[src/rtl/mc_ctrl_pkg.sv]
// ---------------------------------------------------------------------------
// mc_ctrl_pkg
// Shared definitions for the multicycle MIPS control unit: opcode constants,
// the 4-bit controller state enum, datapath mux/ALU encodings and a helper
// that maps an I-type ALU opcode onto its ALUOp code.
// ---------------------------------------------------------------------------
package mc_ctrl_pkg;

  // Opcodes (IR[31:26])
  localparam logic [5:0] OP_RTYPE = 6'h00;
  localparam logic [5:0] OP_J     = 6'h02;
  localparam logic [5:0] OP_JAL   = 6'h03;
  localparam logic [5:0] OP_BEQ   = 6'h04;
  localparam logic [5:0] OP_BNE   = 6'h05;
  localparam logic [5:0] OP_ADDI  = 6'h08;
  localparam logic [5:0] OP_SLTI  = 6'h0a;
  localparam logic [5:0] OP_ANDI  = 6'h0c;
  localparam logic [5:0] OP_ORI   = 6'h0d;
  localparam logic [5:0] OP_LW    = 6'h23;
  localparam logic [5:0] OP_SW    = 6'h2b;

  typedef enum logic [3:0] {
    ST_FETCH   = 4'd0,
    ST_DECODE  = 4'd1,
    ST_MEMADR  = 4'd2,
    ST_MEMRD   = 4'd3,
    ST_MEMWB   = 4'd4,
    ST_MEMWR   = 4'd5,
    ST_EXEC_R  = 4'd6,
    ST_ALUWB_R = 4'd7,
    ST_BRANCH  = 4'd8,
    ST_JUMP    = 4'd9,
    ST_JAL     = 4'd10,
    ST_EXEC_I  = 4'd11,
    ST_ALUWB_I = 4'd12
  } state_t;

  // ALUOp
  localparam logic [2:0] ALU_ADD   = 3'b000;
  localparam logic [2:0] ALU_SUB   = 3'b001;
  localparam logic [2:0] ALU_FUNCT = 3'b010;
  localparam logic [2:0] ALU_AND   = 3'b011;
  localparam logic [2:0] ALU_OR    = 3'b100;
  localparam logic [2:0] ALU_SLT   = 3'b101;

  // RegDst
  localparam logic [1:0] REGDST_RT = 2'b00;
  localparam logic [1:0] REGDST_RD = 2'b01;
  localparam logic [1:0] REGDST_RA = 2'b10;

  // MemToReg
  localparam logic [1:0] M2R_ALUOUT = 2'b00;
  localparam logic [1:0] M2R_MDR    = 2'b01;
  localparam logic [1:0] M2R_PC     = 2'b10;

  // ALUSrcB
  localparam logic [1:0] SRCB_B       = 2'b00;
  localparam logic [1:0] SRCB_FOUR    = 2'b01;
  localparam logic [1:0] SRCB_IMM     = 2'b10;
  localparam logic [1:0] SRCB_IMM_SH2 = 2'b11;

  // PCSource
  localparam logic [1:0] PCSRC_ALU    = 2'b00;
  localparam logic [1:0] PCSRC_ALUOUT = 2'b01;
  localparam logic [1:0] PCSRC_JUMP   = 2'b10;

  // ALU operation for the immediate-ALU group; addi (and anything else) adds.
  function automatic logic [2:0] imm_alu_op(input logic [5:0] op);
    case (op)
      OP_ANDI: return ALU_AND;
      OP_ORI:  return ALU_OR;
      OP_SLTI: return ALU_SLT;
      default: return ALU_ADD;
    endcase
  endfunction

endpackage

[src/rtl/mc_control_fsm_if.sv]
// ---------------------------------------------------------------------------
// mc_control_fsm_if
// Bundle between the multicycle control unit and the datapath/memory side.
//   opcode, mem_ready            : datapath -> controller
//   IorD .. PCWriteBne           : controller -> datapath mux selects/enables
//   illegal_op, mem_timeout      : controller status pulses
//   retired_count, stall_count   : performance counters (CNT_W bits)
// modport master : the controller
// modport slave  : the datapath / memory side
// ---------------------------------------------------------------------------
interface mc_control_fsm_if #(
  parameter int CNT_W = 32
);
  logic [5:0]       opcode;
  logic             mem_ready;
  logic             IorD;
  logic             IRWrite;
  logic [1:0]       RegDst;
  logic             MemRead;
  logic             MemWrite;
  logic [1:0]       MemToReg;
  logic             ALUSrcA;
  logic [1:0]       ALUSrcB;
  logic [2:0]       ALUOp;
  logic             RegWrite;
  logic [1:0]       PCSource;
  logic             PCWrite;
  logic             PCWriteBeq;
  logic             PCWriteBne;
  logic             illegal_op;
  logic             mem_timeout;
  logic [CNT_W-1:0] retired_count;
  logic [CNT_W-1:0] stall_count;

  modport master (
    input  opcode, mem_ready,
    output IorD, IRWrite, RegDst, MemRead, MemWrite, MemToReg, ALUSrcA,
           ALUSrcB, ALUOp, RegWrite, PCSource, PCWrite, PCWriteBeq,
           PCWriteBne, illegal_op, mem_timeout, retired_count, stall_count
  );

  modport slave (
    output opcode, mem_ready,
    input  IorD, IRWrite, RegDst, MemRead, MemWrite, MemToReg, ALUSrcA,
           ALUSrcB, ALUOp, RegWrite, PCSource, PCWrite, PCWriteBeq,
           PCWriteBne, illegal_op, mem_timeout, retired_count, stall_count
  );
endinterface

[src/rtl/mc_wait_timer.sv]
// ---------------------------------------------------------------------------
// mc_wait_timer
// Counts consecutive memory wait cycles and flags the cycle in which the
// wait limit is reached.
//   clk, reset_n : clock, asynchronous active-low reset
//   clear        : restart the count (no wait in progress)
//   waiting      : the controller is in a memory state with mem_ready=0
//   expired      : this wait cycle is the WAIT_LIMIT-th in a row
// WAIT_LIMIT=0 disables the timeout (expired stays 0).
// ---------------------------------------------------------------------------
module mc_wait_timer #(
  parameter int WAIT_LIMIT = 16
) (
  input  logic clk,
  input  logic reset_n,
  input  logic clear,
  input  logic waiting,
  output logic expired
);
  localparam int CW       = (WAIT_LIMIT > 0) ? $clog2(WAIT_LIMIT + 1) : 1;
  localparam int LIMIT_M1 = (WAIT_LIMIT > 0) ? WAIT_LIMIT - 1 : 0;
  localparam logic [CW-1:0] LAST = CW'(LIMIT_M1);

  logic [CW-1:0] count;

  // The first wait cycle sees count=0, so the limit cycle sees WAIT_LIMIT-1.
  assign expired = (WAIT_LIMIT != 0) && waiting && (count == LAST);

  // An expiry forces FETCH, so the count restarts even if FETCH is re-entered.
  always_ff @(posedge clk or negedge reset_n) begin
    if (!reset_n) begin
      count <= '0;
    end else if (clear || expired) begin
      count <= '0;
    end else if (waiting) begin
      count <= count + 1'b1;
    end
  end
endmodule

[src/rtl/mc_control_fsm.sv]
// ---------------------------------------------------------------------------
// mc_control_fsm
// Multicycle MIPS control unit with memory ready/wait handshake, wait
// timeout, illegal-opcode reporting and optional performance counters.
//   clk     : rising-edge clock
//   reset_n : asynchronous active-low reset (state -> FETCH)
//   bus     : mc_control_fsm_if.master (opcode/mem_ready in, datapath
//             controls, illegal_op/mem_timeout pulses, counters out)
// Parameters: WAIT_LIMIT (0 disables timeout), CNT_W (counter width).
// Optional feature macro: MC_CTRL_PERF_EN enables retired_count/stall_count;
// without it both counters are tied to 0.
// ---------------------------------------------------------------------------
module mc_control_fsm
  import mc_ctrl_pkg::*;
#(
  parameter int WAIT_LIMIT = 16,
  parameter int CNT_W      = 32
) (
  input  logic              clk,
  input  logic              reset_n,
  mc_control_fsm_if.master  bus
);

  state_t state, state_nxt;
  logic   mem_state, waiting, wait_clear, expired;

  assign mem_state  = (state == ST_FETCH) || (state == ST_MEMRD) || (state == ST_MEMWR);
  assign waiting    = mem_state && !bus.mem_ready;
  assign wait_clear = !waiting;

  mc_wait_timer #(.WAIT_LIMIT(WAIT_LIMIT)) u_wait_timer (
    .clk     (clk),
    .reset_n (reset_n),
    .clear   (wait_clear),
    .waiting (waiting),
    .expired (expired)
  );

  always_ff @(posedge clk or negedge reset_n) begin
    if (!reset_n) state <= ST_FETCH;
    else          state <= state_nxt;
  end

  // Controls are decoded from the current state (plus mem_ready in FETCH),
  // so they take effect in the same cycle the state is entered.
  always_comb begin
    state_nxt       = state;
    bus.IorD        = 1'b0;
    bus.IRWrite     = 1'b0;
    bus.RegDst      = REGDST_RT;
    bus.MemRead     = 1'b0;
    bus.MemWrite    = 1'b0;
    bus.MemToReg    = M2R_ALUOUT;
    bus.ALUSrcA     = 1'b0;
    bus.ALUSrcB     = SRCB_B;
    bus.ALUOp       = ALU_ADD;
    bus.RegWrite    = 1'b0;
    bus.PCSource    = PCSRC_ALU;
    bus.PCWrite     = 1'b0;
    bus.PCWriteBeq  = 1'b0;
    bus.PCWriteBne  = 1'b0;
    bus.illegal_op  = 1'b0;
    bus.mem_timeout = 1'b0;
    case (state)
      ST_FETCH: begin
        bus.MemRead = 1'b1;
        bus.ALUSrcB = SRCB_FOUR;
        bus.IRWrite = bus.mem_ready;
        bus.PCWrite = bus.mem_ready;
        if (bus.mem_ready) begin
          state_nxt = ST_DECODE;
        end else if (expired) begin
          bus.mem_timeout = 1'b1;
          state_nxt       = ST_FETCH;
        end
      end
      ST_DECODE: begin
        bus.ALUSrcB = SRCB_IMM_SH2;
        case (bus.opcode)
          OP_RTYPE:                          state_nxt = ST_EXEC_R;
          OP_LW, OP_SW:                      state_nxt = ST_MEMADR;
          OP_BEQ, OP_BNE:                    state_nxt = ST_BRANCH;
          OP_J:                              state_nxt = ST_JUMP;
          OP_JAL:                            state_nxt = ST_JAL;
          OP_ADDI, OP_ANDI, OP_ORI, OP_SLTI: state_nxt = ST_EXEC_I;
          default: begin
            bus.illegal_op = 1'b1;
            state_nxt      = ST_FETCH;
          end
        endcase
      end
      ST_MEMADR: begin
        bus.ALUSrcA = 1'b1;
        bus.ALUSrcB = SRCB_IMM;
        state_nxt   = (bus.opcode == OP_SW) ? ST_MEMWR : ST_MEMRD;
      end
      ST_MEMRD: begin
        bus.IorD    = 1'b1;
        bus.MemRead = 1'b1;
        if (bus.mem_ready) begin
          state_nxt = ST_MEMWB;
        end else if (expired) begin
          bus.mem_timeout = 1'b1;
          state_nxt       = ST_FETCH;
        end
      end
      ST_MEMWB: begin
        bus.MemToReg = M2R_MDR;
        bus.RegWrite = 1'b1;
        state_nxt    = ST_FETCH;
      end
      ST_MEMWR: begin
        bus.IorD     = 1'b1;
        bus.MemWrite = 1'b1;
        if (bus.mem_ready) begin
          state_nxt = ST_FETCH;
        end else if (expired) begin
          bus.mem_timeout = 1'b1;
          state_nxt       = ST_FETCH;
        end
      end
      ST_EXEC_R: begin
        bus.ALUSrcA = 1'b1;
        bus.ALUOp   = ALU_FUNCT;
        state_nxt   = ST_ALUWB_R;
      end
      ST_ALUWB_R: begin
        bus.RegDst   = REGDST_RD;
        bus.RegWrite = 1'b1;
        state_nxt    = ST_FETCH;
      end
      ST_BRANCH: begin
        bus.ALUSrcA    = 1'b1;
        bus.ALUOp      = ALU_SUB;
        bus.PCSource   = PCSRC_ALUOUT;
        bus.PCWriteBeq = (bus.opcode == OP_BEQ);
        bus.PCWriteBne = (bus.opcode == OP_BNE);
        state_nxt      = ST_FETCH;
      end
      ST_JUMP: begin
        bus.PCSource = PCSRC_JUMP;
        bus.PCWrite  = 1'b1;
        state_nxt    = ST_FETCH;
      end
      ST_JAL: begin
        // PC already holds PC+4 from FETCH, so it is the link value.
        bus.PCSource = PCSRC_JUMP;
        bus.PCWrite  = 1'b1;
        bus.RegDst   = REGDST_RA;
        bus.MemToReg = M2R_PC;
        bus.RegWrite = 1'b1;
        state_nxt    = ST_FETCH;
      end
      ST_EXEC_I: begin
        bus.ALUSrcA = 1'b1;
        bus.ALUSrcB = SRCB_IMM;
        bus.ALUOp   = imm_alu_op(bus.opcode);
        state_nxt   = ST_ALUWB_I;
      end
      ST_ALUWB_I: begin
        // ALUOp stays on the immediate operation while ALUOut is written back;
        // the IR (and so opcode) is stable until the next FETCH completes.
        bus.ALUOp    = imm_alu_op(bus.opcode);
        bus.RegWrite = 1'b1;
        state_nxt    = ST_FETCH;
      end
      default: state_nxt = ST_FETCH;
    endcase
  end

`ifdef MC_CTRL_PERF_EN
  logic             retire;
  logic [CNT_W-1:0] retired_q, stall_q;

  // Final cycle of a completed instruction; timeouts and illegal ops never
  // reach one of these.
  assign retire = (state == ST_MEMWB)  || (state == ST_ALUWB_R) ||
                  (state == ST_ALUWB_I) || (state == ST_BRANCH) ||
                  (state == ST_JUMP)   || (state == ST_JAL) ||
                  ((state == ST_MEMWR) && bus.mem_ready);

  always_ff @(posedge clk or negedge reset_n) begin
    if (!reset_n) begin
      retired_q <= '0;
      stall_q   <= '0;
    end else begin
      if (retire && !(&retired_q)) retired_q <= retired_q + 1'b1;
      if (waiting && !(&stall_q))  stall_q   <= stall_q + 1'b1;
    end
  end

  assign bus.retired_count = retired_q;
  assign bus.stall_count   = stall_q;
`else
  assign bus.retired_count = '0;
  assign bus.stall_count   = '0;
`endif

endmodule

[src/flat_wrapper.sv]
// flat-port wrapper written by rule: the top's interface ports become plain ports
module mc_control_fsm_flat import mc_ctrl_pkg::*;
#(
  parameter int WAIT_LIMIT = 16,
  parameter int CNT_W      = 32
)
  (clk, reset_n, bus_opcode, bus_mem_ready, bus_IorD, bus_IRWrite, bus_RegDst, bus_MemRead, bus_MemWrite, bus_MemToReg, bus_ALUSrcA, bus_ALUSrcB, bus_ALUOp, bus_RegWrite, bus_PCSource, bus_PCWrite, bus_PCWriteBeq, bus_PCWriteBne, bus_illegal_op, bus_mem_timeout, bus_retired_count, bus_stall_count);
  mc_control_fsm_if #(.CNT_W(CNT_W)) bus_i ();
  input  logic clk;
  input  logic reset_n;
  input wire logic [$bits(bus_i.opcode)-1:0] bus_opcode;
  input wire logic [$bits(bus_i.mem_ready)-1:0] bus_mem_ready;
  output wire logic [$bits(bus_i.IorD)-1:0] bus_IorD;
  output wire logic [$bits(bus_i.IRWrite)-1:0] bus_IRWrite;
  output wire logic [$bits(bus_i.RegDst)-1:0] bus_RegDst;
  output wire logic [$bits(bus_i.MemRead)-1:0] bus_MemRead;
  output wire logic [$bits(bus_i.MemWrite)-1:0] bus_MemWrite;
  output wire logic [$bits(bus_i.MemToReg)-1:0] bus_MemToReg;
  output wire logic [$bits(bus_i.ALUSrcA)-1:0] bus_ALUSrcA;
  output wire logic [$bits(bus_i.ALUSrcB)-1:0] bus_ALUSrcB;
  output wire logic [$bits(bus_i.ALUOp)-1:0] bus_ALUOp;
  output wire logic [$bits(bus_i.RegWrite)-1:0] bus_RegWrite;
  output wire logic [$bits(bus_i.PCSource)-1:0] bus_PCSource;
  output wire logic [$bits(bus_i.PCWrite)-1:0] bus_PCWrite;
  output wire logic [$bits(bus_i.PCWriteBeq)-1:0] bus_PCWriteBeq;
  output wire logic [$bits(bus_i.PCWriteBne)-1:0] bus_PCWriteBne;
  output wire logic [$bits(bus_i.illegal_op)-1:0] bus_illegal_op;
  output wire logic [$bits(bus_i.mem_timeout)-1:0] bus_mem_timeout;
  output wire logic [$bits(bus_i.retired_count)-1:0] bus_retired_count;
  output wire logic [$bits(bus_i.stall_count)-1:0] bus_stall_count;
  assign bus_i.opcode = bus_opcode;
  assign bus_i.mem_ready = bus_mem_ready;
  assign bus_IorD = bus_i.IorD;
  assign bus_IRWrite = bus_i.IRWrite;
  assign bus_RegDst = bus_i.RegDst;
  assign bus_MemRead = bus_i.MemRead;
  assign bus_MemWrite = bus_i.MemWrite;
  assign bus_MemToReg = bus_i.MemToReg;
  assign bus_ALUSrcA = bus_i.ALUSrcA;
  assign bus_ALUSrcB = bus_i.ALUSrcB;
  assign bus_ALUOp = bus_i.ALUOp;
  assign bus_RegWrite = bus_i.RegWrite;
  assign bus_PCSource = bus_i.PCSource;
  assign bus_PCWrite = bus_i.PCWrite;
  assign bus_PCWriteBeq = bus_i.PCWriteBeq;
  assign bus_PCWriteBne = bus_i.PCWriteBne;
  assign bus_illegal_op = bus_i.illegal_op;
  assign bus_mem_timeout = bus_i.mem_timeout;
  assign bus_retired_count = bus_i.retired_count;
  assign bus_stall_count = bus_i.stall_count;
  mc_control_fsm #(.WAIT_LIMIT(WAIT_LIMIT), .CNT_W(CNT_W)) u_core (.clk(clk), .reset_n(reset_n), .bus(bus_i));
endmodule
[config.mk]
export PLATFORM = asap7
export DESIGN_NAME = mc_control_fsm_flat
export DESIGN_NICKNAME = d
export VERILOG_FILES = /design/src/rtl/mc_ctrl_pkg.sv /design/src/rtl/mc_control_fsm_if.sv /design/src/rtl/mc_wait_timer.sv /design/src/rtl/mc_control_fsm.sv /design/src/flat_wrapper.sv
export SDC_FILE = /design/constraint.sdc
export NUM_CORES = 1
export LEC_CHECK = 0
export BUFFER_PORTS_ARGS = -buffer_cell BUFx3_ASAP7_75t_R
export CORE_MARGIN = 2
export CORE_UTILIZATION = 45
export CORNER = TC
export DETAILED_ROUTE_END_ITERATION = 6
export PLACE_DENSITY = 0.9
export SYNTH_ARGS = -nofsm -noshare
export SYNTH_HDL_FRONTEND = slang
export SYNTH_SLANG_ARGS = --single-unit
[constraint.sdc]
# times in ps, capacitances in fF
create_clock -name clk -period 460 [get_ports clk]
set_input_delay 46 -clock clk [delete_from_list [all_inputs] [get_ports clk]]
set_output_delay 46 -clock clk [all_outputs]
set_load 2 [all_outputs]
[asap7_excerpts/config.mk]
# From asap7/config.mk (excerpt)
# The design's config.mk overrides what is set with ?=.
export DONT_USE_CELLS          = *x1p*_ASAP7* *xp*_ASAP7*
export DONT_USE_CELLS          += SDF* ICG*
export IO_PLACER_H             ?= M4
export IO_PLACER_V             ?= M5
export PLACE_DENSITY ?= 0.60
export MIN_ROUTING_LAYER       ?= M2
export MIN_CLK_ROUTING_LAYER   ?= M4
export MAX_ROUTING_LAYER       ?= M7
[asap7_excerpts/tech.lef]
# From asap7/lef/asap7_tech_1x_201209.lef (excerpt)
LAYER M1
  TYPE ROUTING ;
  DIRECTION VERTICAL ;
  PITCH 0.036 ;
  WIDTH 0.018 ;
END M1
LAYER M2
  TYPE ROUTING ;
  DIRECTION HORIZONTAL ;
  WIDTH 0.018 ;
  PITCH 0.045 0.036 ;
END M2
LAYER M3
  TYPE ROUTING ;
  DIRECTION VERTICAL ;
  PITCH 0.036 ;
  WIDTH 0.018 ;
END M3
LAYER M4
  TYPE ROUTING ;
  DIRECTION HORIZONTAL ;
  PITCH 0.048 ;
  WIDTH 0.024 ;
END M4
LAYER M5
  TYPE ROUTING ;
  DIRECTION VERTICAL ;
  PITCH 0.048 ;
  WIDTH 0.024 ;
END M5
LAYER M6
  TYPE ROUTING ;
  DIRECTION HORIZONTAL ;
  PITCH 0.064 ;
  WIDTH 0.032 ;
END M6
LAYER M7
  TYPE ROUTING ;
  DIRECTION VERTICAL ;
  PITCH 0.064 ;
  WIDTH 0.032 ;
  TYPE ROUTING ;
  DIRECTION VERTICAL ;
END M7
# From asap7/lef/asap7sc7p5t_28_R_1x_220121a.lef (excerpt)
SITE asap7sc7p5t
  CLASS CORE ;
  SIZE 0.054 BY 0.270 ;
END asap7sc7p5t
[asap7_excerpts/setRC.tcl]
# From asap7/setRC.tcl (excerpt)
# Resistance in kohm and capacitance in fF, per um of wire. Final timing uses extracted values instead.
set_layer_rc -layer M2 -resistance 4.62311E-02 -capacitance 1.84542E-01
set_layer_rc -layer M3 -resistance 3.63251E-02 -capacitance 1.53955E-01
set_layer_rc -layer M4 -resistance 2.03083E-02 -capacitance 1.89434E-01
set_layer_rc -layer M5 -resistance 1.93005E-02 -capacitance 1.71593E-01
set_layer_rc -layer M6 -resistance 1.18619E-02 -capacitance 1.76146E-01
set_layer_rc -layer M7 -resistance 1.25311E-02 -capacitance 1.47030E-01
set_wire_rc -signal -resistance 3.23151E-02 -capacitance 1.73323E-01
set_wire_rc -clock -resistance 5.13971E-02 -capacitance 1.44549E-01
[asap7_excerpts/cells.lib]
/* Parts of the Liberty data used for synthesis and timing (excerpt, values as in the source). It
   holds, for a selection of cell families, the type with the most instances after synthesis of run
   1. It also covers part of the worst setup path after layout of run 1. Some of that path's arcs
   have their delay table, with only the index points near the path's slews and loads. Of an arc's
   conditions, only those that set its delay on the path are kept. All files have the units and
   conditions of the first. Everything else is left out. */
/* asap7/lib/NLDM/asap7sc7p5t_AO_RVT_TT_nldm_211120.lib.gz */
library (asap7sc7p5t_AO_RVT_TT_nldm_211120) {
  delay_model : table_lookup;
  capacitive_load_unit (1,ff);
  leakage_power_unit : "1pW";
  time_unit : "1ps";
  voltage_unit : "1V";
  nom_temperature : 25;
  nom_voltage : 0.7;
  operating_conditions (PVT_0P7V_25C) {
    process : 1;
    temperature : 25;
    voltage : 0.7;
  }
  lu_table_template (delay_template_7x7_x1) {
    variable_1 : input_net_transition;
    variable_2 : total_output_net_capacitance;
  }
  cell (AO21x1_ASAP7_75t_R) {
    area : 0.08748;
    leakage_power () {
      value : 121.333;
    }
    pin (Y) {
      direction : output;
      function : "(A1 * A2) + (B)";
      max_capacitance : 46.08;
    }
    pin (A1) {
      direction : input;
      capacitance : 0.556025;
    }
    pin (A2) {
      direction : input;
      capacitance : 0.57002;
    }
    pin (B) {
      direction : input;
      capacitance : 0.570737;
    }
  }
  cell (AO22x1_ASAP7_75t_R) {
    area : 0.13122;
    pin (Y) {
      direction : output;
      function : "(A1 * A2) + (B1 * B2)";
      max_capacitance : 46.08;
      timing () {
        related_pin : "A2";
        timing_sense : positive_unate;
        timing_type : combinational;
        when : "(A1 * !B1 * B2)";
        cell_fall (delay_template_7x7_x1) {
          index_1 ("10, 20");
          index_2 ("1.44, 2.88");
          values ( \
            "29.2303, 34.7925", \
            "31.7514, 37.3044" \
          );
        }
      }
    }
    pin (A1) {
      direction : input;
      capacitance : 0.373286;
    }
    pin (A2) {
      direction : input;
      capacitance : 0.408576;
    }
    pin (B1) {
      direction : input;
      capacitance : 0.396932;
    }
    pin (B2) {
      direction : input;
      capacitance : 0.423442;
    }
  }
  cell (AO32x1_ASAP7_75t_R) {
    area : 0.11664;
    pin (Y) {
      direction : output;
      function : "(A1 * A2 * A3) + (B1 * B2)";
      max_capacitance : 46.08;
      timing () {
        related_pin : "B2";
        timing_sense : positive_unate;
        timing_type : combinational;
        when : "(A1 * A2 * !A3 * B1)";
        cell_fall (delay_template_7x7_x1) {
          index_1 ("5, 10");
          index_2 ("0.72, 1.44, 2.88");
          values ( \
            "28.6414, 32.1138, 37.8189", \
            "30.1156, 33.5554, 39.3002" \
          );
        }
      }
    }
    pin (A1) {
      direction : input;
      capacitance : 0.502399;
    }
    pin (A2) {
      direction : input;
      capacitance : 0.416872;
    }
    pin (A3) {
      direction : input;
      capacitance : 0.465327;
    }
    pin (B1) {
      direction : input;
      capacitance : 0.443051;
    }
    pin (B2) {
      direction : input;
      capacitance : 0.401133;
    }
  }
}
/* asap7/lib/NLDM/asap7sc7p5t_INVBUF_RVT_TT_nldm_220122.lib.gz */
library (asap7sc7p5t_INVBUF_RVT_TT_nldm_211120) {
  lu_table_template (delay_template_7x7_x1) {
    variable_1 : input_net_transition;
    variable_2 : total_output_net_capacitance;
  }
  cell (BUFx2_ASAP7_75t_R) {
    area : 0.0729;
    leakage_power () {
      value : 136.426;
    }
    pin (Y) {
      direction : output;
      function : "A";
      max_capacitance : 92.16;
    }
    pin (A) {
      direction : input;
      capacitance : 0.534279;
    }
  }
  cell (BUFx3_ASAP7_75t_R) {
    area : 0.08748;
    pin (Y) {
      direction : output;
      function : "A";
      max_capacitance : 92.16;
      timing () {
        related_pin : "A";
        timing_sense : positive_unate;
        timing_type : combinational;
        cell_fall (delay_template_7x7_x1) {
          index_1 ("10, 20");
          index_2 ("1.44, 2.88");
          values ( \
            "18.3329, 20.5664", \
            "22.0225, 24.2364" \
          );
        }
      }
    }
    pin (A) {
      direction : input;
      capacitance : 0.62959;
    }
  }
  cell (INVx2_ASAP7_75t_R) {
    area : 0.05832;
    pin (Y) {
      direction : output;
      function : "!A";
      max_capacitance : 92.16;
      timing () {
        related_pin : "A";
        timing_sense : negative_unate;
        timing_type : combinational;
        cell_fall (delay_template_7x7_x1) {
          index_1 ("80, 160, 320");
          index_2 ("1.44, 2.88, 5.76, 11.52");
          values ( \
            "16.4394, 22.9061, 32.6405, 46.77", \
            "21.1929, 30.1373, 43.4081, 62.7872", \
            "26.7563, 38.9331, 57.5861, 84.5454" \
          );
        }
      }
    }
    pin (A) {
      direction : input;
      capacitance : 1.19281;
    }
  }
}
/* asap7/lib/NLDM/asap7sc7p5t_SEQ_RVT_TT_nldm_220123.lib */
library (asap7sc7p5t_SEQ_RVT_TT_nldm_220123) {
  lu_table_template (delay_template_7x7) {
    variable_1 : input_net_transition;
    variable_2 : total_output_net_capacitance;
  }
  cell (DFFASRHQNx1_ASAP7_75t_R) {
    area : 0.37908;
    pin (QN) {
      direction : output;
      function : "IQN";
      max_capacitance : 46.08;
      timing () {
        related_pin : "CLK";
        timing_sense : non_unate;
        timing_type : rising_edge;
        cell_rise (delay_template_7x7) {
          index_1 ("5, 10, 20");
          index_2 ("5.76, 11.52, 23.04");
          values ( \
            "79.1087, 103.387, 149.391", \
            "80.8384, 105.117, 151.12", \
            "84.197, 108.496, 154.343" \
          );
        }
      }
    }
    pin (CLK) {
      direction : input;
      capacitance : 0.462899;
    }
    pin (D) {
      direction : input;
      capacitance : 0.561679;
    }
    pin (RESETN) {
      direction : input;
      capacitance : 0.73979;
    }
    pin (SETN) {
      direction : input;
      capacitance : 1.07945;
    }
    ff (IQN,IQNN) {
      clear : "!SETN";
      clocked_on : "CLK";
      next_state : "!D";
      preset : "!RESETN";
    }
  }
}
/* asap7/lib/NLDM/asap7sc7p5t_SIMPLE_RVT_TT_nldm_211120.lib.gz */
library (asap7sc7p5t_SIMPLE_RVT_TT_nldm_211120) {
  lu_table_template (delay_template_7x7_x1) {
    variable_1 : input_net_transition;
    variable_2 : total_output_net_capacitance;
  }
  cell (AND2x2_ASAP7_75t_R) {
    area : 0.08748;
    pin (Y) {
      direction : output;
      function : "(A * B)";
      max_capacitance : 92.16;
      timing () {
        related_pin : "A";
        timing_sense : positive_unate;
        timing_type : combinational;
        cell_fall (delay_template_7x7_x1) {
          index_1 ("40, 80");
          index_2 ("1.44, 2.88");
          values ( \
            "32.0602, 35.2617", \
            "42.0096, 45.4473" \
          );
        }
      }
      timing () {
        related_pin : "B";
        timing_sense : positive_unate;
        timing_type : combinational;
        cell_fall (delay_template_7x7_x1) {
          index_1 ("10, 20");
          index_2 ("1.44, 2.88, 5.76");
          values ( \
            "20.6979, 23.8095, 29.1045", \
            "24.3725, 27.4639, 32.7735" \
          );
        }
      }
    }
    pin (A) {
      direction : input;
      capacitance : 0.483326;
    }
    pin (B) {
      direction : input;
      capacitance : 0.526322;
    }
  }
  cell (AND3x1_ASAP7_75t_R) {
    area : 0.08748;
    leakage_power () {
      value : 100.76;
    }
    pin (Y) {
      direction : output;
      function : "(A * B * C)";
      max_capacitance : 46.08;
    }
    pin (A) {
      direction : input;
      capacitance : 0.589755;
    }
    pin (B) {
      direction : input;
      capacitance : 0.553015;
    }
    pin (C) {
      direction : input;
      capacitance : 0.55229;
    }
  }
}
# Word-level counts from Yosys, hierarchy flattened
# Index checks and enable logic that the tools add are counted.
dict set report totals {
  inputBits 9
  mem_bits_ro 0
  reg_bits 9
  latchBits 0
  memories 0
  wordCells 77
  mem_bits_rw 0
}
dict set report classes {
  magnitude_cmp 0
  bitwise 0
  addsub 1
  mul 0
  n_eq_ne 23
  mux 29
  n_div 0
  n_reduce_logical 22
  n_shift 0
}
# cell count
set ops {}
lappend ops {{$pmux W4 S7} 1}
lappend ops {{$eq A6 B4 Y1 const B} 4}
lappend ops {{$pmux W4 S6} 1}
lappend ops {{$eq A4 B4 Y1 const B} 5}
lappend ops {{$pmux W3 S3} 2}
lappend ops {{$eq A4 B3 Y1 const B} 4}
lappend ops {{$mux W4} 4}
lappend ops {{$reduce_or A2 Y1} 7}
lappend ops {{$mux W1} 13}
lappend ops {{$eq A6 B2 Y1 const B} 2}
lappend ops {{$eq A6 B3 Y1 const B} 2}
lappend ops {{$eq A6 B6 Y1 const B} 2}
lappend ops {{$pmux W2 S2} 3}
lappend ops {{$reduce_or A4 Y1} 3}
lappend ops {{$reduce_or A11 Y1} 1}
lappend ops {{$mux W5} 2}
lappend ops {{$eq A4 B2 Y1 const B} 2}
lappend ops {{$logic_not A6 Y1} 1}
lappend ops {{$pmux W2 S3} 1}
lappend ops {{$add A5 B1 Y5 const B} 1}
lappend ops {{$eq A5 B4 Y1 const B} 1}
lappend ops {{$eq A4 B1 Y1 const B} 1}
lappend ops {{$logic_not A4 Y1} 1}
lappend ops {{$logic_or A1 B1 Y1} 3}
lappend ops {{6 further kinds} 8}

# Depth between registers and ports, before layout
# Gate-level depths: netlist of run 1.
dict set report logic_depth {
  ltp_word 8
  mapped_depth 6
  mapped_depth_nobuf 5
}

# Modules after synthesis
# Synthesis of run 1 repeated with hierarchy kept, for this count alone.
dict set report hier_totals {
  hier_cells 204
  area_unflattened_um2 20.091
}
# module n_inst area_each_um2 cells_each
set modules_own_cells {}
lappend modules_own_cells {mc_control_fsm 1 16.228 177}
lappend modules_own_cells {mc_wait_timer 1 3.864 27}

# Worst setup path after synthesis of run 1
# OpenSTA, ideal clock, no wires.
dict set report synth_path {
  kind {register to output}
  from {reg u_core.state[1]}
  to {out bus_ALUOp[1]}
  stages_incl_launch_ff 6
  slack_ps 206.9
  arrival_ps 207.1
  cell_sequence {DFFASRHQNx1 > BUFx6f > AND2x2 > AO22x1 > AND2x2 > AO32x1}
}
dict set report synth_between {
  elab_chain_len 3
  word_cells_on_any_way 6
}
# element line_no
set synth_lines {}
lappend synth_lines {{from (decl)} mc_control_fsm.sv:24} ;# state_t state, state_nxt;
lappend synth_lines {{from (signal assigned)} mc_control_fsm.sv:41} ;# else state <= state_nxt;
lappend synth_lines {{$eq A4 B4 Y1} -}
lappend synth_lines {{$reduce_or A2 Y1 (no source line)} -}
lappend synth_lines {{$pmux W3 S3 *} mc_control_fsm.sv:64} ;# case (state)
lappend synth_lines {{to (decl)} flat_wrapper.sv:21} ;# output wire logic [$bits(bus_i.ALUOp)-1:0] bus_ALUOp;
# Mark *: on every way between the ends. The rest lies on a longest branch, timed or not.

# Worst setup path after layout of run 1
dict set report layout_path {
  from {reg u_core.state[2]}
  to {out bus_ALUOp[1]}
}
# Same word-level chain as after synthesis.

# Use of the excerpt's cells after synthesis of run 1
# cell count total_area_um2
set synth_cell_usage {}
lappend synth_cell_usage {BUFx2 66 4.811}
lappend synth_cell_usage {AND3x1 22 1.925}
lappend synth_cell_usage {AND2x2 14 1.225}
lappend synth_cell_usage {AO21x1 13 1.137}
lappend synth_cell_usage {DFFASRHQNx1 9 3.412}
lappend synth_cell_usage {AO32x1 3 0.350}
lappend synth_cell_usage {AO22x1 1 0.131}
lappend synth_cell_usage {INVx2 1 0.058}
lappend synth_cell_usage {{other types (27)} 64 6.605}
lappend synth_cell_usage {{all cells} 193 19.654}

# Slew, load and delay along the final worst setup path of run 1
# With extracted wires. A load is pins plus wire; the timer also models wire resistance, so a delay can differ from the table's value at that load.
dict set report layout_path_start {
  kind {register to output}
  launch_clock_arrival_ps 37.8
}
# cell arc edges input_wire_delay_ps input_transition_ps fanout output_load_fF cell_delay_ps out_arrival_ps
set layout_arcs {}
lappend layout_arcs {DFFASRHQNx1 {CLK to QN} {rise to rise} 0.0 17.0 16 13.10 112.2 150.0}
lappend layout_arcs {INVx2 {A to Y} {rise to fall} 2.8 131.0 5 3.92 31.7 184.5}
lappend layout_arcs {AND2x2 {A to Y} {fall to fall} 0.2 40.1 3 1.84 32.9 217.6}
lappend layout_arcs {AO22x1 {A2 to Y} {fall to fall} 0.1 14.2 2 1.67 31.1 248.8}
lappend layout_arcs {AND2x2 {B to Y} {fall to fall} 0.2 19.7 2 1.08 23.5 272.5}
lappend layout_arcs {AO32x1 {B2 to Y} {fall to fall} 0.1 9.2 1 0.72 29.9 302.4}
lappend layout_arcs {BUFx3 {A to Y} {fall to fall} 0.1 13.3 1 2.39 20.9 323.4}
dict set report layout_capture {
  arrival_ps 323.7
  t_required_ps 414.0
  slack_ps 90.3
}

==> results.py, run 1 <==
metrics = {
    "global_routing": {
        "grt_max_degree": 19,
        "grt_overflow": 0,
        "grt_use_total_pct": 4.794,
        "grt_pass1_vias": 1377,
        "grt_first_pass_wirelength_um": 711,
    },
    "die": {
        "rows": 23,
        "ioPinCount": 95,
        "initial_core_util_pct": 48.44,
        "fp.dieW_um": 10.61,
        "die_area_um2": 112.5,
        "core_um2": 40.58,
        "fp.dieH_um": 10.61,
    },
    "setup_path": {
        "critical_path_class": "flop to primary output",
        "critPathLaunchType": "flop",
        "r2r_setup_slack_ps": 181,
        "slowest_delay_ps": 112,
        "cp_common_cell": "AND2x2",
        "end_kind": "primary output",
        "cp.required_ps": 414,
        "crit_fanout": 16,
        "arrival_ps": 324,
        "crit_path_top_delay_cell": "DFFASRHQNx1",
        "crit_chain": "INVx2, AND2x2, AO22x1, AND2x2, AO32x1, BUFx3",
    },
    "detailed_routing": {
        "postRouteAntennaNets": 0,
        "wirelength_um": 472,
        "firstDrtPassIters": 2,
        "wl_m2_um": 162,
        "routed-wl-m3_um": 211,
        "routed.top_layer": "M5",
        "vias": 1483,
        "wl_per_cell_um": 1.735,
        "via_per_inst": 5.452,
        "drt-initial-drc-count": 24,
        "drc": 0,
        "m4_length_um": 68,
    },
    "synth": {
        "async_reset_ff_share_pct": 100.0,
        "ys_warn_count": 1,
        "yosys-top-cells-count": "BUFx2, AND3x1, AND2x2",
        "synth-main-ff-cell": "DFFASRHQNx1",
        "postSynthCellCount": 193,
        "synth.distinct_cells": 35,
        "yosysMostFrequentCell": "BUFx2",
        "synth.top_cells.by_area": "BUFx2, DFFASRHQNx1, AND3x1, AND2x2, AO21x1",
        "synth_seq_cells": 9,
        "synth_top_area_cell": "BUFx2",
        "synth_adder_area_share_pct": 0,
        "synth_xor_area_share_pct": 3.338,
        "synth_top_area_share_pct": 24.48,
        "avgSynthCellArea_um2": 0.1018,
        "synth.cell_area_um2": 19.65,
        "synth-simple-area-share_pct": 30.86,
        "synth_comb_area_leader": "buffers and inverters",
        "synth_compound_area_share_pct": 14.76,
        "yosysSeqAreaShare_pct": 17.36,
    },
    "cts": {
        "clock_latency_ps": 38,
        "cts_setup_buffers": 0,
        "cts_root_buf": "BUFx2",
        "cts_buffers": 3,
        "cts_tree": "done",
        "cts.sinks": 9,
        "clkSlewWorstSetupHoldPaths_ps": 17,
        "clk_path_buf_depth": 2,
        "htreeDepth": 1,
    },
    "hold_path": {
        "min_path_type": "input pin to asynchronous set/reset pin",
    },
    "sta": {
        "fin_setup_tns_ps": 0,
        "fin_crit_sh_pct": 80.36,
        "rsz0062_at_grt": "no",
        "setup_viol_count_final": 0,
        "final-hold-violation-count": 0,
        "max-slew-margin-rel_pct": 58.62,
        "tightest_slew_ps": 132.4,
        "max_freq_mhz": 2705,
        "skew_ps": 2.029,
        "period_needed_ps": 369.7,
        "maxSlewViolCount": 0,
    },
    "power_and_ir_drop": {
        "power_density_nw_per_um2": 7722,
        "peakVddDrop_v": 0.002037,
        "leakagePower_nw": 16.44,
    },
    "layout": {
        "n_fill_cell": 255,
        "multiInputGateArea_um2": 9.623,
        "fin_util_pct": 52.32,
        "drive_above_1_share_pct": 29.65,
        "finalNetCount": 236,
        "n_antenna_cell": 0,
        "regArea_um2": 3.412,
        "syn_to_final_growth_pct": 8.011,
    },
    "placement": {
        "dp_hpwl_um": 412.3,
        "io_buffers": 30,
        "gp_congestion": 0.5009,
    },
    "run_status": {
        "outcome": "complete, no violations",
    },
    "run": {
        "maxCapViolCount": 0,
    },
}
## path summary, 6_finish.rpt
check	end	startpoint	depth (start not counted)
worst min-delay path	u_core.u_wait_timer.count[0]$_DFF_PN0_	reset_n	2
worst max register to register	u_core.state[1]$_DFF_PN0_	u_core.state[2]$_DFF_PN0_	5
worst min register to register	u_core.u_wait_timer.count[4]$_DFF_PN0_	u_core.u_wait_timer.count[4]$_DFF_PN0_	2
worst max-delay path	bus_ALUOp[1]	u_core.state[2]$_DFF_PN0_	6
max in group asynchronous	u_core.state[1]$_DFF_PN0_	reset_n	2
min in group clk	u_core.state[0]$_DFF_PN0_	bus_mem_ready	4
## power by group
part | switching [W] | internal, W | total (W) | leakage [nW]
clock network | 0.00000765 | 0.00000878 | 0.0000164 | 0.273
logic | 0.0000516 | 0.0000574 | 0.000109 | 14.8
registers | 0.0000153 | 0.0000232 | 0.0000385 | 1.34
total | 0.0000745 | 0.0000894 | 0.000164 | 16.4
## cells by family after synthesis
logic type | count (synthesis)
AO/OA/AOI/OAI | 27
XOR/XNOR | 4
buffers and inverters | 86
flip-flops | 9
other | 2
AND/OR/NAND/NOR | 65
## through the flow
step	total power, W	setup WS (ps)	std cells	cell area (um^2)	hold WS, ps
after floorplan	0.0001371	206.9	264	22.76	24.84
after global placement	0.0001467	144.2	267	20.86	42.82
after detailed placement	0.0001477	138.0	267	20.86	42.99
after CTS	0.0001645	92.94	272	21.23	14.39
after global routing	0.0001715	79.04	272	21.23	14.09
final	0.0001639	90.33	272	21.23	14.54
## final cells by class
class / instances / share of cell area, %
Inverter: 12 / 2.747
Clock buffer: 4 / 1.374
Tie cell: 73 / 15.04
Tap cell: 46 / 6.319
Multi-Input combinational cell: 96 / 45.33
Sequential cell: 9 / 16.07
Timing Repair Buffer: 32 / 13.12
## cell usage in the layout, fill, tap and decap left out, types with 3 or more instances in the layout
master | synthesis | final
TIEHIx1 | 1 | 9
DFFASRHQNx1 | 9 | 9
INVx1 | 10 | 10
BUFx3 | 0 | 31
AO21x1 | 13 | 13
AND3x1 | 22 | 22
OA21x2 | 3 | 3
TIELOx1 | 1 | 64
AO32x1 | 3 | 3
OR3x1 | 3 | 3
BUFx2 | 66 | 5
NOR2x1 | 8 | 8
AND2x2 | 14 | 14
AND4x1 | 4 | 4
NAND2x1 | 3 | 3
## flip-flops by register name, indices dropped and copies added (netlist names)
register and cells:
u_core.state 4, u_core.u_wait_timer.count 5
## worst max-delay path, delay by kind of cell (launching register included)
family                 cells  cell delay (ps)
AND/OR/NAND/NOR            2               56
buffers and inverters      2               53
flip-flops                 1              112
AO/OA/AOI/OAI              2               61
## repair_timing
item | 4_1_cts | 5_1_grt
endpoints found under the hold margin | 9 | 0
hold buffers | 1 | 0
resized for setup | 0 | 0
## metal layers
metal  vias to the layer above  global-route usage, %
M5                           0                  1.814
M7                           -                      0
M4                          47                  2.845
M6                           0                      0
M1                         567                      -
M2                         725                  10.05
M3                         144                  8.801
Note: power is estimated with default switching activity, not from simulation.
==> inputs of run 2 (changes only) <==
==> constraint.sdc (replaced) <==
# times in ps, capacitances in fF
create_clock -name clk -period 360 [get_ports clk]
set_input_delay 36 -clock clk [delete_from_list [all_inputs] [get_ports clk]]
set_output_delay 36 -clock clk [all_outputs]
set_load 2 [all_outputs]
==> run 2 against run 1 <==
Flip-flop and latch count is the same. Global-route usage grew 0.16 points. Clock skew rose by 0.78 ps.
==> results.py, run 2 (synthesized netlist as in run 1, its figures left out) <==
metrics = {
    "run_status": {
        "outcome": "complete, no violations",
    },
    "cts": {
        "cts.sinks": 9,
        "clock_latency_ps": 39,
        "clkSlewWorstSetupHoldPaths_ps": 19,
        "cts_resized": 0,
        "htreeDepth": 1,
        "cts_tree": "done",
        "cts_buffers": 3,
        "cts_root_buf": "BUFx2",
        "cts_setup_buffers": 0,
        "clk_path_buf_depth": 2,
    },
    "die": {
        "initial_core_util_pct": 48.44,
        "rows": 23,
        "core_um2": 40.58,
        "fp.dieW_um": 10.61,
        "fp.dieH_um": 10.61,
        "ioPinCount": 95,
        "die_area_um2": 112.5,
    },
    "detailed_routing": {
        "firstDrtPassIters": 2,
        "wirelength_um": 473,
        "postRouteAntennaNets": 0,
        "routed.top_layer": "M5",
        "wl_m2_um": 175,
        "via_per_inst": 5.433,
        "m4_length_um": 59,
        "wl_per_cell_um": 1.720,
        "drt-initial-drc-count": 4,
        "routed-wl-m3_um": 209,
        "drc": 0,
        "vias": 1494,
    },
    "global_routing": {
        "grt_first_pass_wirelength_um": 738,
        "grt_use_total_pct": 4.951,
        "grt_overflow": 0,
        "grt_pass1_vias": 1439,
        "grt_max_degree": 18,
    },
    "power_and_ir_drop": {
        "switching_power_w": 0.00009707,
        "p_sw_share_pct": 43.44,
        "p_int_w": 0.0001264,
        "leakagePower_nw": 17.13,
        "power_w": 0.0002235,
        "combPwrFrac_pct": 68.7,
        "power_frac_clock_pct": 13.6,
        "power_frac_seq_pct": 17.7,
        "peakVddDrop_v": 0.002603,
        "power_density_nw_per_um2": 10340,
    },
    "setup_path": {
        "crit_fanout": 10,
        "critical_path_class": "flop to primary output",
        "cp_top_family": "flip-flops",
        "crit_start": "u_core.state[2]$_DFF_PN0_",
        "cp_common_cell": "AND2x2",
        "crit_chain": "INVx2, AND2x2, AO22x1, AND2x2, AO32x1, BUFx3",
        "slowest_delay_ps": 95,
        "end_kind": "primary output",
        "arrival_ps": 295,
        "timing.rr.start": "u_core.state[1]$_DFF_PN0_",
        "cp_num_buf_inv": 2,
        "crit_path_top_delay_cell": "DFFASRHQNx1",
        "cp.required_ps": 324,
        "worst_r2r_path_depth": 6,
        "r2r_end": "u_core.state[1]$_DFF_PN0_",
        "critPathLaunchType": "flop",
        "r2r_setup_slack_ps": 94,
    },
    "layout": {
        "finalNetCount": 239,
        "syn_to_final_growth_pct": 10.01,
        "final_cells": 275,
        "n_antenna_cell": 0,
        "regMostFlops": "u_core.u_wait_timer.count",
        "drive_above_1_share_pct": 30.57,
        "final_cell_mix": "TIELOx1, BUFx3, AND3x1",
        "largest_reg_flops": 5,
        "largestRegisters": "u_core.u_wait_timer.count: 5 flops, u_core.state: 4 flops",
        "layout_commonest_cell": "TIELOx1",
    },
    "sta": {
        "skew_ps": 2.813,
        "max-slew-margin-rel_pct": 71.86,
        "tightest_slew_ps": 90.05,
        "maxSlewViolCount": 0,
        "max_freq_mhz": 3017,
        "final-hold-violation-count": 0,
        "fin_setup_tns_ps": 0,
        "rsz0062_at_grt": "no",
        "period_needed_ps": 331.5,
        "fin_crit_sh_pct": 92.08,
        "setup_viol_count_final": 0,
    },
    "placement": {
        "placed_cells": 270,
        "dp_hpwl_um": 418.9,
        "gp_congestion": 0.4917,
        "io_buffers": 30,
    },
    "hold_path": {
        "min_path_type": "input pin to asynchronous set/reset pin",
    },
    "run": {
        "maxCapViolCount": 0,
    },
}
-- run 2: cell count changes in the layout (fill, tap and decap cells not counted) --
| cell | change |
|---|---|
| BUFx10 | +1 |
| BUFx2 | -1 |
| BUFx3 | +3 |
-- run 2: cell type report --
| cell class | instances | area (um^2) |
|---|---|---|
| clock buffers | 4 | 0.4228 |
| fillers | 261 | 18.95 |
| inverters | 12 | 0.5832 |
| multi-input cells | 96 | 9.623 |
| flip-flops and latches | 9 | 3.412 |
| well taps | 46 | 1.341 |
| tie cells | 73 | 3.193 |
| repair buffers | 35 | 3.047 |
-- run 2: worst max path at each step --
stage                    to  slack (ps)  cells past startpoint
2_1_floorplan  bus_ALUOp[1]         117                      5
3_3_place_gp   bus_ALUOp[1]          77                      6
3_5_place_dp   bus_ALUOp[1]          75                      6
4_1_cts        bus_ALUOp[1]          28                      6
5_1_grt        bus_ALUOp[1]          18                      6
6_report       bus_ALUOp[1]          29                      6
-- run 2: stage by stage --
step / hold slack (ps) / instance area, um^2 / setup slack, ps / util, %
CTS: 2.721 / 21.62 / 28.22 / 53.29
finish: 3.396 / 21.62 / 28.52 / 53.29
detailed placement: 32.95 / 21.13 / 74.77 / 52.07
floorplan: 14.84 / 22.76 / 116.9 / -
global route: 2.649 / 21.62 / 17.96 / 53.29
global placement: 32.94 / 21.13 / 77.49 / 52.07
-- run 2: repair_timing --
item,in CTS,in global routing
endpoints found under the setup margin,0,0
hold buffers,1,0
endpoints found under the hold margin,9,0
-- run 2: per-layer routing --
metal,GRT usage (%),vias up
M1,-,574
M2,10.24,743
M3,9.488,130
M4,2.845,47
M5,1.592,0
M6,0,0
M7,0,-
-- run 2: power groups by stage --
stage,Clock [W],Sequential [W],Combinational [W]
after detailed placement,0,0.0000401,0.000153
after global routing,0.0000319,0.0000400,0.000162
after floorplan,0,0.0000352,0.000140
after CTS,0.0000308,0.0000395,0.000154
after global placement,0,0.0000399,0.000153
final,0.0000304,0.0000395,0.000154
==> inputs of run 3 (changes only) <==
--- a/config.mk
+++ b/config.mk
@@ -11,6 +11,7 @@
 export CORNER = TC
 export DETAILED_ROUTE_END_ITERATION = 6
 export PLACE_DENSITY = 0.9
+export RECOVER_POWER = 50
 export SYNTH_ARGS = -nofsm -noshare
 export SYNTH_HDL_FRONTEND = slang
 export SYNTH_SLANG_ARGS = --single-unit
==> run 3 against run 2 <==
Critical path depth unchanged. Power down 0.72%. Combinational power about the same. Wire length down 0.21%. Fmax down 1.4%. Register-to-register slack worse by 14 ps. Clock skew about the same. Final area down 0.40%.
==> results.py, run 3 (synthesized netlist as in run 1, its figures left out) <==
metrics = {
    "run_status": {
        "outcome": "complete, no violations",
    },
    "cts": {
        "htreeDepth": 1,
        "cts_tree": "done",
        "cts_root_buf": "BUFx2",
        "cts_resized": 0,
        "cts.sinks": 9,
        "clk_path_buf_depth": 2,
        "cts_buffers": 3,
        "clock_latency_ps": 39,
        "clkSlewWorstSetupHoldPaths_ps": 19,
        "cts_setup_buffers": 0,
        "ctsHoldBuffers": 1,
    },
    "die": {
        "ioPinCount": 95,
        "rows": 23,
        "fp.dieH_um": 10.61,
        "fp.dieW_um": 10.61,
        "initial_core_util_pct": 48.44,
        "core_um2": 40.58,
        "die_area_um2": 112.5,
    },
    "setup_path": {
        "critPathLaunchType": "flop",
        "end_kind": "primary output",
        "timing.rr.start": "u_core.state[1]$_DFF_PN0_",
        "critical_path_class": "flop to primary output",
        "arrival_ps": 300,
        "cp.required_ps": 324,
        "crit_fanout": 8,
        "crit_start": "u_core.state[1]$_DFF_PN0_",
    },
    "detailed_routing": {
        "vias": 1481,
        "wl_per_cell_um": 1.716,
        "drt-initial-drc-count": 3,
        "firstDrtPassIters": 2,
        "postRouteAntennaNets": 0,
        "drc": 0,
        "wirelength_um": 472,
        "via_per_inst": 5.385,
    },
    "placement": {
        "placedInstanceArea_um2": 21.13,
        "io_buffers": 30,
        "gp_congestion": 0.4917,
        "dp_hpwl_um": 418.9,
        "placed_cells": 270,
        "pre_cts_slack_ps": 74.77,
    },
    "global_routing": {
        "grt_overflow": 0,
        "grt_max_degree": 18,
        "gr-usage-m4_pct": 2.845,
        "grt_busiest_layer": "M2",
        "m2_usage_pct": 10.24,
        "grt_pass1_vias": 1439,
        "m3_usage_pct": 9.488,
        "grt_use_total_pct": 4.951,
        "grt_first_pass_wirelength_um": 738,
    },
    "layout": {
        "final_cells": 275,
        "multiInputGateArea_um2": 9.608,
        "syn_to_final_growth_pct": 9.569,
        "final_cell_area_um2": 21.53,
        "final_cell_mix": "TIELOx1, BUFx3, AND3x1",
        "finalNetCount": 239,
        "n_fill_cell": 265,
        "regMostFlops": "u_core.u_wait_timer.count",
        "largestRegisters": "u_core.u_wait_timer.count: 5 flops, u_core.state: 4 flops",
        "largest_reg_flops": 5,
        "layout_commonest_cell": "TIELOx1",
        "drive_above_1_share_pct": 30.13,
        "fin_util_pct": 53.07,
        "n_antenna_cell": 0,
        "regArea_um2": 3.412,
    },
    "hold_path": {
        "min_path_type": "input pin to asynchronous set/reset pin",
    },
    "power_and_ir_drop": {
        "peakVddDrop_v": 0.002595,
        "power_density_nw_per_um2": 10300,
        "leakagePower_nw": 16.82,
    },
    "sta": {
        "max-slew-margin-rel_pct": 72.21,
        "period_needed_ps": 336.1,
        "tightest_slew_ps": 88.94,
        "timing.final.ws_setup_ps": 23.92,
        "max_freq_mhz": 2975,
        "fin_setup_tns_ps": 0,
        "fin_crit_sh_pct": 93.36,
        "final-hold-violation-count": 0,
        "rsz0062_at_grt": "no",
        "skew_ps": 2.794,
        "maxSlewViolCount": 0,
        "setup_viol_count_final": 0,
    },
    "run": {
        "maxCapViolCount": 0,
    },
}
==> run 3: cell count changes in the layout (fill, tap and decap cells not counted) <==
cell and delta:
AND3x1 +1, BUFx3 -5, BUFx2 +5, AND3x2 -1
==> run 3: worst paths after layout <==
| kind | cells after the start | slack (ps) | end |
|---|---|---|---|
| max | 6 | 24 | bus_mem_timeout |
| min | 2 | 7 | u_core.u_wait_timer.count[2]$_DFF_PN0_ |
| max reg2reg | 6 | 80 | u_core.state[1]$_DFF_PN0_ |
| min reg2reg | 2 | 68 | u_core.u_wait_timer.count[4]$_DFF_PN0_ |
| max in group asynchronous | 2 | 338 | u_core.u_wait_timer.count[1]$_DFF_PN0_ |
| min in group clk | 4 | 43 | u_core.state[0]$_DFF_PN0_ |
==> run 3: final cells by class <==
class | count | share of cell area (%)
timing repair buffer | 35 | 13.81
multi-input combinational | 96 | 44.62
sequential | 9 | 15.84
clock buffer | 4 | 1.963
tie | 73 | 14.83
inverter | 12 | 2.708
tap | 46 | 6.229
==> run 3: worst max-delay path: stages (launching register included) <==
cell and delay, ps:
DFFASRHQNx1 78, BUFx2 43, XOR2x1 29, AO21x1 24, AND3x1 41, AND2x2 26, BUFx3 18
==> run 3: per-layer routing <==
metal  part of all wire [%]  wire (um)
M3                       44        209
M5                      5.9         28
M7                        0          0
M6                        0          0
M2                       36        172
M4                       13         61
==> run 3: power breakdown <==
part	total (W)	leakage, nW	internal, W	switching [W]
Clock	0.0000304	0.512	0.0000201	0.0000103
Combinational	0.000152	15.0	0.0000752	0.0000769
Sequential	0.0000394	1.34	0.0000296	0.00000980
==> run 3: through the flow <==
| step | hold WS, ps | total power [W] |
|---|---|---|
| finish | 6.957 | 0.0002219 |
| global route | 6.363 | 0.0002327 |
| CTS | 2.721 | 0.0002241 |
| detailed placement | 32.95 | 0.0001934 |
| global placement | 32.94 | 0.0001924 |
| floorplan | 14.84 | 0.0001751 |
